$ cat config.mk
export PLATFORM = ihp-sg13g2
export DESIGN_NAME = cellram_arbiter
export DESIGN_NICKNAME = d
export VERILOG_FILES = /design/src/rtl/cellram_pkg.sv /design/src/rtl/rr_arb2.sv /design/src/rtl/cellram_arbiter.sv
export SDC_FILE = /design/constraint.sdc
export NUM_CORES = 1
export LEC_CHECK = 0
export BUFFER_PORTS_ARGS = -buffer_cell sg13g2_buf_2
export CAP_MARGIN = 20
export CORE_MARGIN = 20
export CORE_UTILIZATION = 49
export DETAILED_ROUTE_END_ITERATION = 8
export GPL_ROUTABILITY_DRIVEN = 0
export PLACE_DENSITY = 0.77
export SYNTH_ARGS = -nofsm -noshare
export SYNTH_HDL_FRONTEND = slang
export SYNTH_SLANG_ARGS = --single-unit
$ cat constraint.sdc
create_clock -name clk -period 1.6 [get_ports clk]
set_input_delay 0.24 -clock clk [delete_from_list [all_inputs] [get_ports clk]]
set_output_delay 0.24 -clock clk [all_outputs]
set_load 0.02 [all_outputs]
$ cat src/rtl/cellram_pkg.sv
// Shared widths, port indices, default region bases and FSM encoding for the
// cellular-RAM read arbiter.
package cellram_pkg;

    localparam int RAM_AW = 23;
    localparam int REQ_AW = 20;
    localparam int DW     = 16;

    localparam logic PORT_CHR = 1'b0;
    localparam logic PORT_PRG = 1'b1;

    localparam logic [RAM_AW-1:0] CHR_BASE_DEF = 23'h000000;
    localparam logic [RAM_AW-1:0] PRG_BASE_DEF = 23'h100000;

    typedef enum logic [1:0] {
        IDLE   = 2'd0,
        ACCESS = 2'd1,
        DONE   = 2'd2
    } state_e;

    // Region offset is applied modulo 2^23, so a base near the top wraps.
    function automatic logic [RAM_AW-1:0] map_addr(input logic [RAM_AW-1:0] base,
                                                   input logic [REQ_AW-1:0] addr);
        return base + {{(RAM_AW-REQ_AW){1'b0}}, addr};
    endfunction

endpackage

$ cat src/rtl/rr_arb2.sv
// Two-input round-robin grant; the caller owns the last-grant register.
module rr_arb2
    import cellram_pkg::*;
(
    input  logic req0_i,
    input  logic req1_i,
    input  logic last_grant_i,
    output logic gnt_vld_o,
    output logic gnt_port_o
);

    always_comb begin
        gnt_vld_o  = req0_i | req1_i;
        gnt_port_o = PORT_CHR;
        if (req0_i && req1_i) begin
            gnt_port_o = ~last_grant_i;
        end else if (req1_i) begin
            gnt_port_o = PORT_PRG;
        end
    end

endmodule

$ cat src/rtl/cellram_arbiter.sv
// Round-robin CHR/PRG read arbiter driving async cellular RAM with a fixed
// number of wait states per word; every output comes straight from a flop.
module cellram_arbiter
    import cellram_pkg::*;
#(
    parameter int unsigned       WAIT_CYCLES = 7,
    parameter logic [RAM_AW-1:0] CHR_BASE    = CHR_BASE_DEF,
    parameter logic [RAM_AW-1:0] PRG_BASE    = PRG_BASE_DEF
) (
    input  logic              clk,
    input  logic              rst,
    input  logic              chr_req,
    input  logic [REQ_AW-1:0] chr_addr,
    output logic              chr_req_ack,
    output logic              chr_ready,
    input  logic              prg_req,
    input  logic [REQ_AW-1:0] prg_addr,
    output logic              prg_req_ack,
    output logic              prg_ready,
    output logic [DW-1:0]     rd_data,
    output logic [RAM_AW-1:0] ram_a,
    input  logic [DW-1:0]     ram_dq,
    output logic              ram_ce_n,
    output logic              ram_oe_n,
    output logic              ram_we_n,
    output logic              ram_adv_n,
    output logic              ram_ub_n,
    output logic              ram_lb_n
);

    localparam logic [3:0] CNT_INIT = 4'(WAIT_CYCLES - 1);

    state_e            state_q, state_d;
    logic [3:0]        cnt_q, cnt_d;
    logic              grant_q, grant_d;
    logic [RAM_AW-1:0] ram_a_q, ram_a_d;
    logic [DW-1:0]     rd_data_q, rd_data_d;
    logic              sel_n_q, sel_n_d;
    logic              chr_ack_q, chr_ack_d, prg_ack_q, prg_ack_d;
    logic              chr_rdy_q, chr_rdy_d, prg_rdy_q, prg_rdy_d;
    logic              gnt_vld, gnt_port;

    rr_arb2 u_rr_arb2 (
        .req0_i       (chr_req),
        .req1_i       (prg_req),
        .last_grant_i (grant_q),
        .gnt_vld_o    (gnt_vld),
        .gnt_port_o   (gnt_port)
    );

    // grant_q is both the in-flight port index and the round-robin history.
    always_ff @(posedge clk or posedge rst) begin
        if (rst) begin
            state_q   <= IDLE;
            cnt_q     <= '0;
            grant_q   <= PORT_PRG;
            ram_a_q   <= '0;
            rd_data_q <= '0;
            sel_n_q   <= 1'b1;
            chr_ack_q <= 1'b0;
            prg_ack_q <= 1'b0;
            chr_rdy_q <= 1'b0;
            prg_rdy_q <= 1'b0;
        end else begin
            state_q   <= state_d;
            cnt_q     <= cnt_d;
            grant_q   <= grant_d;
            ram_a_q   <= ram_a_d;
            rd_data_q <= rd_data_d;
            sel_n_q   <= sel_n_d;
            chr_ack_q <= chr_ack_d;
            prg_ack_q <= prg_ack_d;
            chr_rdy_q <= chr_rdy_d;
            prg_rdy_q <= prg_rdy_d;
        end
    end

    always_comb begin
        state_d = state_q;
        cnt_d   = cnt_q;
        grant_d = grant_q;
        ram_a_d = ram_a_q;
        case (state_q)
            IDLE: begin
                if (gnt_vld) begin
                    state_d = ACCESS;
                    cnt_d   = CNT_INIT;
                    grant_d = gnt_port;
                    ram_a_d = (gnt_port == PORT_PRG) ? map_addr(PRG_BASE, prg_addr)
                                                     : map_addr(CHR_BASE, chr_addr);
                end
            end
            ACCESS: begin
                if (cnt_q == '0) begin
                    state_d = DONE;
                end else begin
                    cnt_d = cnt_q - 4'd1;
                end
            end
            DONE:    state_d = IDLE;
            default: state_d = IDLE;
        endcase
    end

    // Registered outputs are decoded from the upcoming state so they line up
    // with the state they belong to.
    always_comb begin
        sel_n_d   = (state_d != ACCESS);
        chr_ack_d = (state_q == IDLE) && (state_d == ACCESS) && (grant_d == PORT_CHR);
        prg_ack_d = (state_q == IDLE) && (state_d == ACCESS) && (grant_d == PORT_PRG);
        chr_rdy_d = (state_d == DONE) && (grant_q == PORT_CHR);
        prg_rdy_d = (state_d == DONE) && (grant_q == PORT_PRG);
        rd_data_d = (state_d == DONE) ? ram_dq : rd_data_q;
    end

    assign chr_req_ack = chr_ack_q;
    assign prg_req_ack = prg_ack_q;
    assign chr_ready   = chr_rdy_q;
    assign prg_ready   = prg_rdy_q;
    assign rd_data     = rd_data_q;
    assign ram_a       = ram_a_q;
    assign ram_ce_n    = sel_n_q;
    assign ram_oe_n    = sel_n_q;
    assign ram_we_n    = 1'b1;
    assign ram_adv_n   = 1'b0;
    assign ram_ub_n    = 1'b0;
    assign ram_lb_n    = 1'b0;

endmodule

# --- Word level (Yosys, flattened, before mapping) ---
# Index checks and enable logic that the tools add are counted.
totals:
  romBits: 0
  in_bits: 60
  word_cells: 43
  output_inout_bits: 49
  reg_bits: 51
  latchBits: 0
  ramBits: 0
  n_memories: 0
classes:
  addsub: 2
  reduce_logical: 11
  shifts: 0
  eq_ne: 6
  n_mux: 11
  n_mul: 0
  div_mod_pow: 0
  n_bitwise: 3
  magnitude_cmp: 0
op_table:
  columns: ["operator", "count"]
  rows:
  - ["21-bit by 20-bit adder with 22-bit output, first input constant", 1]
  - ["22-bit two-way mux", 1]
  - ["4-bit two-way mux", 2]
  - ["4-bit one-hot mux with 2 select lines", 1]
  - ["1-bit logical AND", 6]
  - ["2-bit by 1-bit == test with 1-bit output, second input constant", 2]
  - ["4-bit logical NOT", 1]
  - ["1-bit two-way mux", 4]
  - ["2-bit two-way mux", 2]
  - ["2-bit != test, second input constant", 2]
  - ["2-bit one-hot mux with 2 select lines", 1]
  - ["4-bit by 1-bit subtractor with 4-bit output, second input constant", 1]
  - ["3-bit AND reduction", 1]
  - ["2-bit == test, second input constant", 1]
  - ["2-bit logical NOT", 1]
  - ["2-bit by 1-bit != test with 1-bit output, second input constant", 1]
  - ["1-bit NOT", 2]
  - ["2-bit AND reduction", 1]
  - ["2-bit nonzero test", 1]
  - ["1-bit OR", 1]

# --- Longest topological paths before layout ---
# Gate-level depths: netlist (run 1).
logic_depth:
  word_depth: 6
  ltp_mapped: 5
  ltp_nobuf: 3

# --- Cells and area by module ---
# From an unflattened synthesis (run 1), not the netlist that was laid out.
unflattened:
  cells_unflattened: 159
  hier_area_um2: 4007.9
by_module_without_submodules:
  columns: ["mod", "cells_each", "area_per_inst_um2", "seq_area_each_um2", "instances"]
  rows:
  - ["cellram_arbiter", 156, 3984.3, 2400.5, 1]
  - ["rr_arb2", 3, 23.6, 0.0, 1]

# --- Worst setup path before layout (run 1) ---
# No wires, ideal clock.
synth_timing:
  path_type: "reg2reg"
  from: "register cnt_q[0]"
  to: "register rd_data_q[15] (netlist: rd_data[15])"
  n_path_buf: 2
  setup_ns: 0.122
  period_less_slack_ns: 0.915
  t_arrival_ns: 0.793
  setup_slack_ns: 0.685
  path_stages_with_launch: 6
  t_required_ns: 1.478
  path_cell_list: "dfrbpq_1 or2_2 nor3_2 buf_8 buf_16 mux2_1"
synth_via:
  elab_chain_cells: 4
synth_rtl:
  columns: ["element", "line_no", "text"]
  rows:
  - ["start, declared", "cellram_arbiter.sv:34", "logic [3:0] cnt_q, cnt_d;"]
  - ["start signal, assigned", "cellram_arbiter.sv:66", "cnt_q <= cnt_d;"]
  - ["4-bit logical NOT", "cellram_arbiter.sv:94", "if (cnt_q == '0) begin"]
  - ["2-bit two-way mux", "cellram_arbiter.sv:94", null]
  - ["2-bit one-hot mux with 2 select lines", "cellram_arbiter.sv:83", "case (state_q)"]
  - ["named net state_d[1]", "cellram_arbiter.sv:33", "state_e state_q, state_d;"]
  - ["2-bit == test", "cellram_arbiter.sv:113", "rd_data_d = (state_d == DONE) ? ram_dq : rd_data_q;"]
  - ["end signal, assigned", "cellram_arbiter.sv:69", "rd_data_q <= rd_data_d;"]
  - ["end, declared", "cellram_arbiter.sv:37", "logic [DW-1:0] rd_data_q, rd_data_d;"]
# The timed path passes the listed nets, and every way through them passes these cells.
# A chain may end at the register's enable or synchronous reset.

# --- Worst setup path in the final report (run 1) ---
layout_timing:
  from: "register state_q[1]"
  to: "register rd_data_q[6] (netlist: rd_data[6])"
layout_via:
  elab_chain_cells: 3
  elab_cells_between_ends: 6
  cone_classes: "eq/ne: 2; mux: 3; reduce/logical: 1"
layout_rtl:
  columns: ["element", "line_no", "text"]
  rows:
  - ["start, declared", "cellram_arbiter.sv:33", null]
  - ["start signal, assigned", "cellram_arbiter.sv:65", "state_q <= state_d;"]
  - ["2-bit by 1-bit == test with 1-bit output (tied with other cells)", "cellram_arbiter.sv:83", null]
  - ["2-bit one-hot mux with 2 select lines (*)", "cellram_arbiter.sv:83", null]
  - ["2-bit == test (*)", "cellram_arbiter.sv:113", null]
# Every way passes the cells marked *; elsewhere a longest branch is shown, timed or not.

==> metrics, run 1 <==
footprint of the multi-input gates ~1500 sq um; clock-pin slew on the worst setup and hold paths ~0.05 ns; CP max stage delay 0.24 ns; worst path bufs/invs 1; crit path kind flop to flop; Period minus WS final 1.184 ns; max cap viols 0; Final Hold Fails 0; Tot GR Track Use under 10%; GRT overflow 0; Rows 24; ANT nets after route 0; final setup skew between 0.005 and 0.006 ns; Rel. slew slack a little under nine tenths; Stages on worst setup path 4; Hold Path Class input port to flop; Layout area overhead 25.62%; CTS tree built; Crit Path Max Fanout 8; Clock Sinks 49; Initial Utilization roughly 50%; Worst path top cell family by delay simple AND/OR/NAND/NOR gates; P_sw between 1000 and 1500 uW; Final HPWL DP slightly below 8000 microns; RSZ-0062 raised after global routing false; register area share after synthesis around 55%; initial detailed-routing violation count roughly 130; CP Launch Type flop; io pins between 100 and 150; Power, Total around 4900 uW; leakage about 0.22 uW; PwrDens 896.9 nW/um^2; IR drop worst, VDD about 7.5 mV; Tightest Pin Transition 0.3661 ns; later-pin clock latency in the skew report approximately 0.22 ns; Hold Path Depth 3; number of vias per cell between 5 and 6; # Taps 0; arrival time at the worst endpoint 1.29 ns; CP endpoint kind flop; die height 134.2 microns; hold slack between 0.15 and 0.2 ns; Synth Warn # 1; Netlist cell types 28; Internal Power ~3500 uW; Setup Viol. Count Final 0; Gate power share 36.2%; most common cell after layout, fill and taps aside buf_2; H-tree depth 3; sequential power share a little over half; WL/cell 25.90 microns; fin crit share 74.01%; fin util approximately 64%; fmax between 800 and 900 MHz; worst reg2reg path depth 4; #FFs+latches synth between 40 and 50; Clock Tree Buf Depth 2; synthesized area ~4300 sq um; initial antenna violation count 0; fillers 440; CTS root buf buf_4; Core ar. 8491 sq um; vias in the first global route ~2,200; Sw Ratio ~29%; Final nets ~420; Sequential cell area between 2000 and 2500 sq um; count of input and output buffers a little over 100; Die X approximately 130 microns; Synth Flop Type dfrbpq_1; CTS Buf Count 9; Total Die Area around 18,000 sq um; pins over their fanout limit 0; DRC Markers 0; TNS Setup 0 ns; ratio of cells with drive above 1 in the final layout 35.99%; Inserted Diodes 0; WP data required approximately 1.7 ns; status finished, final reports clean; Final Cell Area 5463 sq um; via count 2,058; Post-CTS Hold Fix Bufs 0; Cell Chain, Critical Path nand2b_2, nor3_2, buf_1, mux2_1; largest net degree at the start of global routing 9; Slew Limit Fails 0; most frequent cells in the layout buf_2 (107), dfrbpq_1 (49), inv_1 (34), o21ai_1 (28), buf_1 (26); drt first pass iters 4; Clk pwr share about 9.8%; post-CTS setup buffers 0; Post-Syn Area per Cell about 18 sq um; DRT Wirelength around 9400 microns; post-cts gate resize count 0; Synth Instances between 200 and 250; first-pass GRT wire length 14,270 microns; Placed Area ~5300 sq um; Slowest cell on crit path nor3_2
==> final timing paths <==
| kind | startpoint | end | slack (ns) |
|---|---|---|---|
| max reg2reg | state_q[1] | rd_data[6] | 0.42 |
| min reg2reg | ram_a[2] | ram_a[2] | 0.30 |
| max in group asynchronous | rst | ram_a[17] | 0.92 |
| max | state_q[1] | rd_data[6] | 0.42 |
| min | chr_addr[13] | ram_a[13] | 0.19 |
| min in group asynchronous | rst | rd_data[3] | 0.35 |
==> stage by stage <==
stage | instances | setup slack (ns)
detailed placement | 348 | 0.3951
global placement | 348 | 0.4217
global route | 364 | 0.3153
floorplan | 241 | 0.2954
CTS | 364 | 0.3989
finish | 364 | 0.4159
==> cell type report <==
cell class | instances | area share (%)
Tie cell | 6 | 0.7971
Inverter | 27 | 2.690
Sequential cell | 49 | 43.94
Clock inverter | 7 | 0.6974
Timing Repair Buffer | 134 | 21.49
Multi-Input combinational cell | 132 | 28.00
Clock buffer | 9 | 2.391
==> power groups by stage <==
stage | Clock (uW) | Combinational, uW | Sequential, uW
after CTS | 494 | 1800 | 2650
after global routing | 532 | 1940 | 2690
final | 481 | 1770 | 2650
after global placement | 0 | 1760 | 2660
after floorplan | 0 | 919 | 2910
after detailed placement | 0 | 1800 | 2670
==> routing by layer <==
metal | part of all wire, % | global-route usage, % | wire length, microns
Metal5 | 0 | 0 | 0
Metal4 | 1.2 | 0 | 116
Metal3 | 50 | 12.34 | 4672
Metal2 | 49 | 16.92 | 4639
==> cells by family after synthesis <==
group                     synth area share, %
AOI/OAI and AO/OA                       18.51
xor gates and xnor gates               0.3338
buffers and inverters                   9.305
DFF                                     55.20
muxes                                   7.052
other                                  0.3338
and+or+nand+nor                         9.263
==> worst register-to-register path: cells and delay by family, from the launching register on <==
| kind | cells | stage delay (ns) |
|---|---|---|
| buffers and inverters | 1 | 0.24 |
| DFF | 1 | 0.21 |
| and+or+nand+nor | 2 | 0.41 |
| muxes | 1 | 0.21 |
==> sequential cells by signal, indices dropped and copies added, names as in the netlist, 2 cells and up <==
name and count:
rd_data 16, ram_a 21, state_q 2, cnt_q 4
==> cells in the mapped netlist, drive strengths merged, types with 2 or more instances <==
cell type  number  area, sq um
nor2            2        14.52
nor2b           3        27.22
nor3            4        43.55
dfrbpq         49         2400
nand2b          2        23.59
inv            27        147.0
and2           23        208.7
a22oi          22        238.7
o21ai          28        254.0
a221oi         20        290.3
or2             4        39.92
buf            27        257.6
mux2           16        306.6
nand2           3        21.77
(Power assumes the default switching activity.)
==> inputs of run 2 (changes only) <==
==> constraint.sdc (replaced) <==
create_clock -name clk -period 1.1 [get_ports clk]
set_input_delay 0.165 -clock clk [delete_from_list [all_inputs] [get_ports clk]]
set_output_delay 0.165 -clock clk [all_outputs]
set_load 0.02 [all_outputs]
==> run 2 against run 1 <==
Core utilization is 1.1 points higher; critical path depth unchanged; clock power up 49%; first-iteration DRC count grew 34%; final cell count increased by 2.7%; flip-flop and latch count unchanged; global-route usage up 0.30 points; critical path type unchanged; highest routed layer is now Metal5.
==> metrics, run 2 (synthesis results as in run 1) <==
Final Hold Fails 0 (unchanged); vias in the first global route 2,227 (was 2,198); Period minus WS final 1.034 ns (was 1.184 ns); initial detailed-routing violation count 171 (was 128); fin crit share 93.98% (was 74.01%); later-pin clock latency in the skew report 0.23 ns (was 0.22 ns); Tot GR Track Use 7.484% (was 7.180%); via count 2,061 (was 2,058); Rows 24 (unchanged); DRT Wirelength 9725 microns (was 9428 microns); Slowest cell on crit path dfrbpq_1 (was nor3_2); P_sw 2110 uW (was 1429 uW); most frequent cells in the layout buf_2 (108), dfrbpq_1 (49), buf_1 (34), inv_1 (33), o21ai_1 (28) (was buf_2 (107), dfrbpq_1 (49), inv_1 (34), o21ai_1 (28), buf_1 (26)); final setup skew 0.004090 ns (was 0.005911 ns); # Taps 0 (unchanged); HP Start chr_addr[16] (was chr_addr[13]); Setup Viol. Count Final 0 (unchanged); Layout Cells excl Fill 374 (was 364); fillers 433 (was 440); most common cell after layout, fill and taps aside buf_2 (unchanged); Rel. slew slack 89.92% (was 85.40%); Sequential cell area 2400 sq um (unchanged); CTS tree built (unchanged); PwrDens 1295 nW/um^2 (was 896.9 nW/um^2); Final nets 429 (was 419); drt first pass iters 4 (unchanged); Initial Utilization 51.22% (unchanged); first-pass GRT wire length 14,610 microns (was 14,270 microns); Clock Tree Buf Depth 2 (unchanged); crit path kind flop to flop (unchanged); Hold Path Class input port to flop (unchanged); arrival time at the worst endpoint 1.15 ns (was 1.29 ns); Tightest Pin Transition 0.2527 ns (was 0.3661 ns); leakage 0.2202 uW (was 0.2203 uW); Crit Path Max Fanout 8 (unchanged); GRT overflow 0 (unchanged); fmax 967.3 MHz (was 844.5 MHz); Layout area overhead 27.74% (was 25.62%); die height 134.2 microns (unchanged); reg2reg start cnt_q[0] (was state_q[1]); Post-CTS Hold Fix Bufs 0 (unchanged); status finished, final reports clean (unchanged); Core ar. 8491 sq um (unchanged); DRC Markers 0 (unchanged); H-tree depth 3 (unchanged); Largest register FFs 21 (unchanged); Clk pwr share 10.0% (was 9.8%); Total Die Area 18,010 sq um (unchanged); io pins 109 (unchanged); count of input and output buffers 102 (unchanged); footprint of the multi-input gates 1530 sq um (unchanged); Slew Limit Fails 0 (unchanged); Cell Chain, Critical Path or2_2, nor3_2, buf_4, mux2_2 (was nand2b_2, nor3_2, buf_1, mux2_1); initial antenna violation count 0 (unchanged); ANT nets after route 0 (unchanged); Clock Sinks 49 (unchanged); Final HPWL DP 7951 microns (was 7834 microns); largest net degree at the start of global routing 9 (unchanged); WP data required 1.21 ns (was 1.71 ns); Inserted Diodes 0 (unchanged); RSZ-0062 raised after global routing false (unchanged); TNS Setup 0 ns (unchanged); Gate power share 36.5% (was 36.2%); max cap viols 0 (unchanged); WL/cell 26.00 microns (was 25.90 microns); ratio of cells with drive above 1 in the final layout 35.83% (was 35.99%); CTS Buf Count 9 (unchanged); CTS root buf buf_4 (unchanged); pins over their fanout limit 0 (unchanged); CP endpoint kind flop (unchanged); CP max stage delay 0.21 ns (was 0.24 ns); clock-pin slew on the worst setup and hold paths 0.05 ns (about the same); Internal Power 5082 uW (was 3470 uW); IR drop worst, VDD 9.068 mV (was 7.497 mV); number of vias per cell 5.511 (was 5.654); Sw Ratio 29.34% (was 29.17%); Cells after DPL 358 (was 348); source of the critical timing path cnt_q[0] (was state_q[1]); CP Launch Type flop (unchanged); sequential power share 53.5% (was 54.0%); Die X 134.2 microns (unchanged)
==> run 2: per-layer routing <==
metal   vias to the layer above  wire, microns  part of all wire [%]  track usage (%)
Metal5                        -             50                  0.51                0
Metal4                        2            162                   1.7                0
Metal3                       32           4728                    49            12.70
Metal2                      904           4783                    49            17.85
Metal1                     1123              -                     -                -
==> run 2: area by class of cell <==
class / count / share of cell area (%)
Clock buffer: 9 / 2.351
Clock inverter: 7 / 0.6858
Inverter: 27 / 2.678
Multi-Input combinational cell: 132 / 27.53
Sequential cell: 49 / 43.21
Tie cell: 6 / 0.7838
Timing Repair Buffer: 144 / 22.76
==> run 2: worst max-delay path: cells and delay by family, from the launching register on <==
family	cells	cell delay (ns)
flip-flops	1	0.21
AND/OR/NAND/NOR	2	0.35
buffers and inverters	1	0.18
multiplexers	1	0.18
==> run 2: power by group through the flow <==
stage	Combinational (uW)	Sequential [uW]	Clock [uW]
floorplan	1340	4230	0
global placement	2590	3870	0
detailed placement	2650	3870	0
CTS	2640	3860	746
global route	2850	3920	801
finish	2620	3850	719
==> run 2: through the flow <==
step	worst slack [ns]	area [sq um]	power, uW	hold slack, ns	utilization [%]
after detailed placement	0.02846	5382	6527	0.2891	63.38
after CTS	0.04713	5550	7245	0.09351	65.36
after floorplan	0.1853	4380	5570	0.2603	-
after global routing	0.009019	5556	7574	0.08112	65.43
after global placement	0.05435	5382	6461	0.2866	63.38
final	0.06620	5556	7193	0.1076	65.43
==> run 2: final timing paths <==
path	slack [ns]	depth (start not counted)	endpoint
max in group asynchronous	0.54	4	ram_a[5]
hold / removal	0.11	3	ram_a[16]
setup / recovery	0.07	4	rd_data[12]
setup reg to reg	0.07	4	rd_data[12]
min in group asynchronous	0.21	2	ram_a[16]
hold reg to reg	0.30	2	ram_a[17]
==> run 2: repair_timing <==
action / 4_1_cts / 5_1_grt
setup buffers: 0 / 0
endpoints found under the setup margin: 0 / 2
gates resized for setup: 0 / 1
==> inputs of run 3 (changes only) <==
--- a/config.mk
+++ b/config.mk
@@ -8,10 +8,10 @@
 export BUFFER_PORTS_ARGS = -buffer_cell sg13g2_buf_2
 export CAP_MARGIN = 20
 export CORE_MARGIN = 20
-export CORE_UTILIZATION = 49
+export CORE_UTILIZATION = 52
 export DETAILED_ROUTE_END_ITERATION = 8
 export GPL_ROUTABILITY_DRIVEN = 0
-export PLACE_DENSITY = 0.77
+export PLACE_DENSITY = 0.82
 export SYNTH_ARGS = -nofsm -noshare
 export SYNTH_HDL_FRONTEND = slang
 export SYNTH_SLANG_ARGS = --single-unit
==> constraint.sdc (replaced) <==
create_clock -name clk -period 1.2 [get_ports clk]
set_input_delay 0.18 -clock clk [delete_from_list [all_inputs] [get_ports clk]]
set_output_delay 0.18 -clock clk [all_outputs]
set_load 0.02 [all_outputs]
==> run 3 against run 2 <==
Clock skew rose by 0.00078 ns; count of clock-buffer cells in the layout did not move; wire length fell by 1.5%; clock power fell by 11%; combinational power fell by 8.0%; first-iteration DRC count fell by 36%; largest cell class unchanged; highest routed layer is now Metal4.
==> metrics, run 3 (synthesis results as in run 1) <==
Layout area overhead 27.49% (was 27.74%); Setup Viol. Count Final 0 (unchanged); CTS Buf Count 9 (unchanged); RSZ-0062 raised after global routing false (unchanged); source of the critical timing path state_q[1] (was cnt_q[0]); ANT nets after route 0 (unchanged); Crit Path Max Fanout 7 (was 8); Placed Area 5365 sq um (was 5382 sq um); Final HPWL DP 7929 microns (was 7951 microns); Reg2Reg Capture Point rd_data[0] (was rd_data[12]); CP Launch Type flop (unchanged); PwrDens 1188 nW/um^2 (was 1295 nW/um^2); TNS Setup 0 ns (unchanged); crit path kind flop to flop (unchanged); Sequential cell area 2400 sq um (unchanged); first-pass GRT wire length 14,750 microns (was 14,610 microns); reg2reg start state_q[1] (was cnt_q[0]); Post-CTS Hold Fix Bufs 0 (unchanged); CTS tree built (unchanged); fillers 377 (was 433); Final nets 427 (was 429); die height 131.5 microns (was 134.2 microns); largest net degree at the start of global routing 9 (unchanged); Slew Limit Fails 0 (unchanged); DRC Markers 0 (unchanged); count of input and output buffers 102 (unchanged); Tot GR Track Use 7.618% (was 7.484%); CP endpoint rd_data[0] (was rd_data[12]); Inserted Diodes 0 (unchanged); CTS root buf buf_4 (unchanged); leakage 0.1862 uW (was 0.2202 uW); Final Hold Fails 0 (unchanged); later-pin clock latency in the skew report 0.22 ns (was 0.23 ns); fmax 902.8 MHz (was 967.3 MHz); final setup skew 0.004869 ns (was 0.004090 ns); Total Die Area 17,280 sq um (was 18,010 sq um); Initial Utilization 54.85% (was 51.22%); final worst slack 0.09235 ns (was 0.06620 ns); max cap viols 0 (unchanged); IR drop worst, VDD 13.99 mV (was 9.068 mV); DR WL Metal4 82 microns (was 162 microns); worst reg2reg path depth 5 (was 4); Tightest Pin Transition 0.2099 ns (was 0.2527 ns); GRT overflow 0 (unchanged); pins over their fanout limit 0 (unchanged); WL Metal3 4641 microns (was 4728 microns); Rel. slew slack 91.63% (was 89.92%); drt first pass iters 4 (unchanged); Rows 23 (was 24); most common cell after layout, fill and taps aside buf_2 (unchanged); Period minus WS final 1.108 ns (was 1.034 ns); io pins 109 (unchanged); via count 2,072 (was 2,061); R2R setup slack 0.09 ns (was 0.07 ns); ratio of cells with drive above 1 in the final layout 36.56% (was 35.83%); fin crit share 92.30% (was 93.98%); status finished, final reports clean (unchanged); WL/cell 25.76 microns (was 26.00 microns); Core ar. 7929 sq um (was 8491 sq um); most frequent cells in the layout buf_2 (110), dfrbpq_1 (49), inv_1 (33), buf_1 (30), o21ai_1 (28) (was buf_2 (108), dfrbpq_1 (49), buf_1 (34), inv_1 (33), o21ai_1 (28)); Final Cell Area 5545 sq um (was 5556 sq um); Setup WS pre-CTS -0.07258 ns (was 0.02846 ns); clock-pin slew on the worst setup and hold paths 0.05 ns (about the same); initial antenna violation count 0 (unchanged); Largest register FFs 21 (unchanged); # Taps 0 (unchanged); CP endpoint kind flop (unchanged); footprint of the multi-input gates 1530 sq um (unchanged); vias in the first global route 2,279 (was 2,227); Die X 131.5 microns (was 134.2 microns); Clock Tree Buf Depth 2 (unchanged); number of vias per cell 5.570 (was 5.511); Clock Sinks 49 (unchanged); arrival time at the worst endpoint 1.21 ns (was 1.15 ns); DRT Wirelength 9583 microns (was 9725 microns); Routed Metal2 length 4859 microns (was 4783 microns); Hold Path Class input port to flop (unchanged); WP data required 1.31 ns (was 1.21 ns); initial detailed-routing violation count 109 (was 171); H-tree depth 3 (unchanged)
## run 3: repair_timing
item                       4_1_cts  5_1_grt
setup endpoints to repair        7       12
setup buffers                    1        0
gates resized for setup          0        2
cloned                           0        0
pin swaps                        1        0
## run 3: area by class of cell
class | instances | share of cell area (%)
sequential | 49 | 43.29
multi-input combinational | 132 | 27.58
timing repair buffer | 142 | 22.61
inverter | 27 | 2.683
clock buffer | 9 | 2.356
tie | 6 | 0.7853
clock inverter | 7 | 0.6872
## run 3: power by group
| part | internal, uW | switching (uW) |
|---|---|---|
| Combinational | 1100 | 1310 |
| Clock | 294 | 347 |
| Sequential | 3270 | 264 |
## run 3: critical path, stage by stage, from the launching register on
cell	delay, ns
dfrbpq_1	0.20
nand2b_2	0.17
nor3_2	0.16
buf_2	0.15
buf_2	0.13
mux2_2	0.19
## run 3: per-layer routing
metal	part of all wire (%)	track usage, %
Metal5	0	0
Metal2	51	17.63
Metal4	0.86	0
Metal3	48	13.32
## run 3: how the worst min path moves through the flow
stage | startpoint | endpoint | cells past startpoint | slack [ns]
floorplan | grant_q | prg_ready | 1 | 0.26
global placement | ram_a[17] | ram_a[17] | 2 | 0.29
detailed placement | ram_a[16] | ram_a[16] | 2 | 0.29
CTS | chr_addr[14] | ram_a[14] | 3 | 0.12
global route | chr_addr[14] | ram_a[14] | 3 | 0.11
finish | chr_addr[14] | ram_a[14] | 3 | 0.13
## run 3: metrics by stage
step | power, uW | cells | hold slack (ns) | utilization (%)
detailed placement | 5992 | 355 | 0.2905 | 67.67
global route | 6955 | 372 | 0.1098 | 69.93
CTS | 6639 | 372 | 0.1206 | 69.89
finish | 6589 | 372 | 0.1279 | 69.93
global placement | 5910 | 354 | 0.2862 | 67.57
floorplan | 5106 | 241 | 0.2603 | -
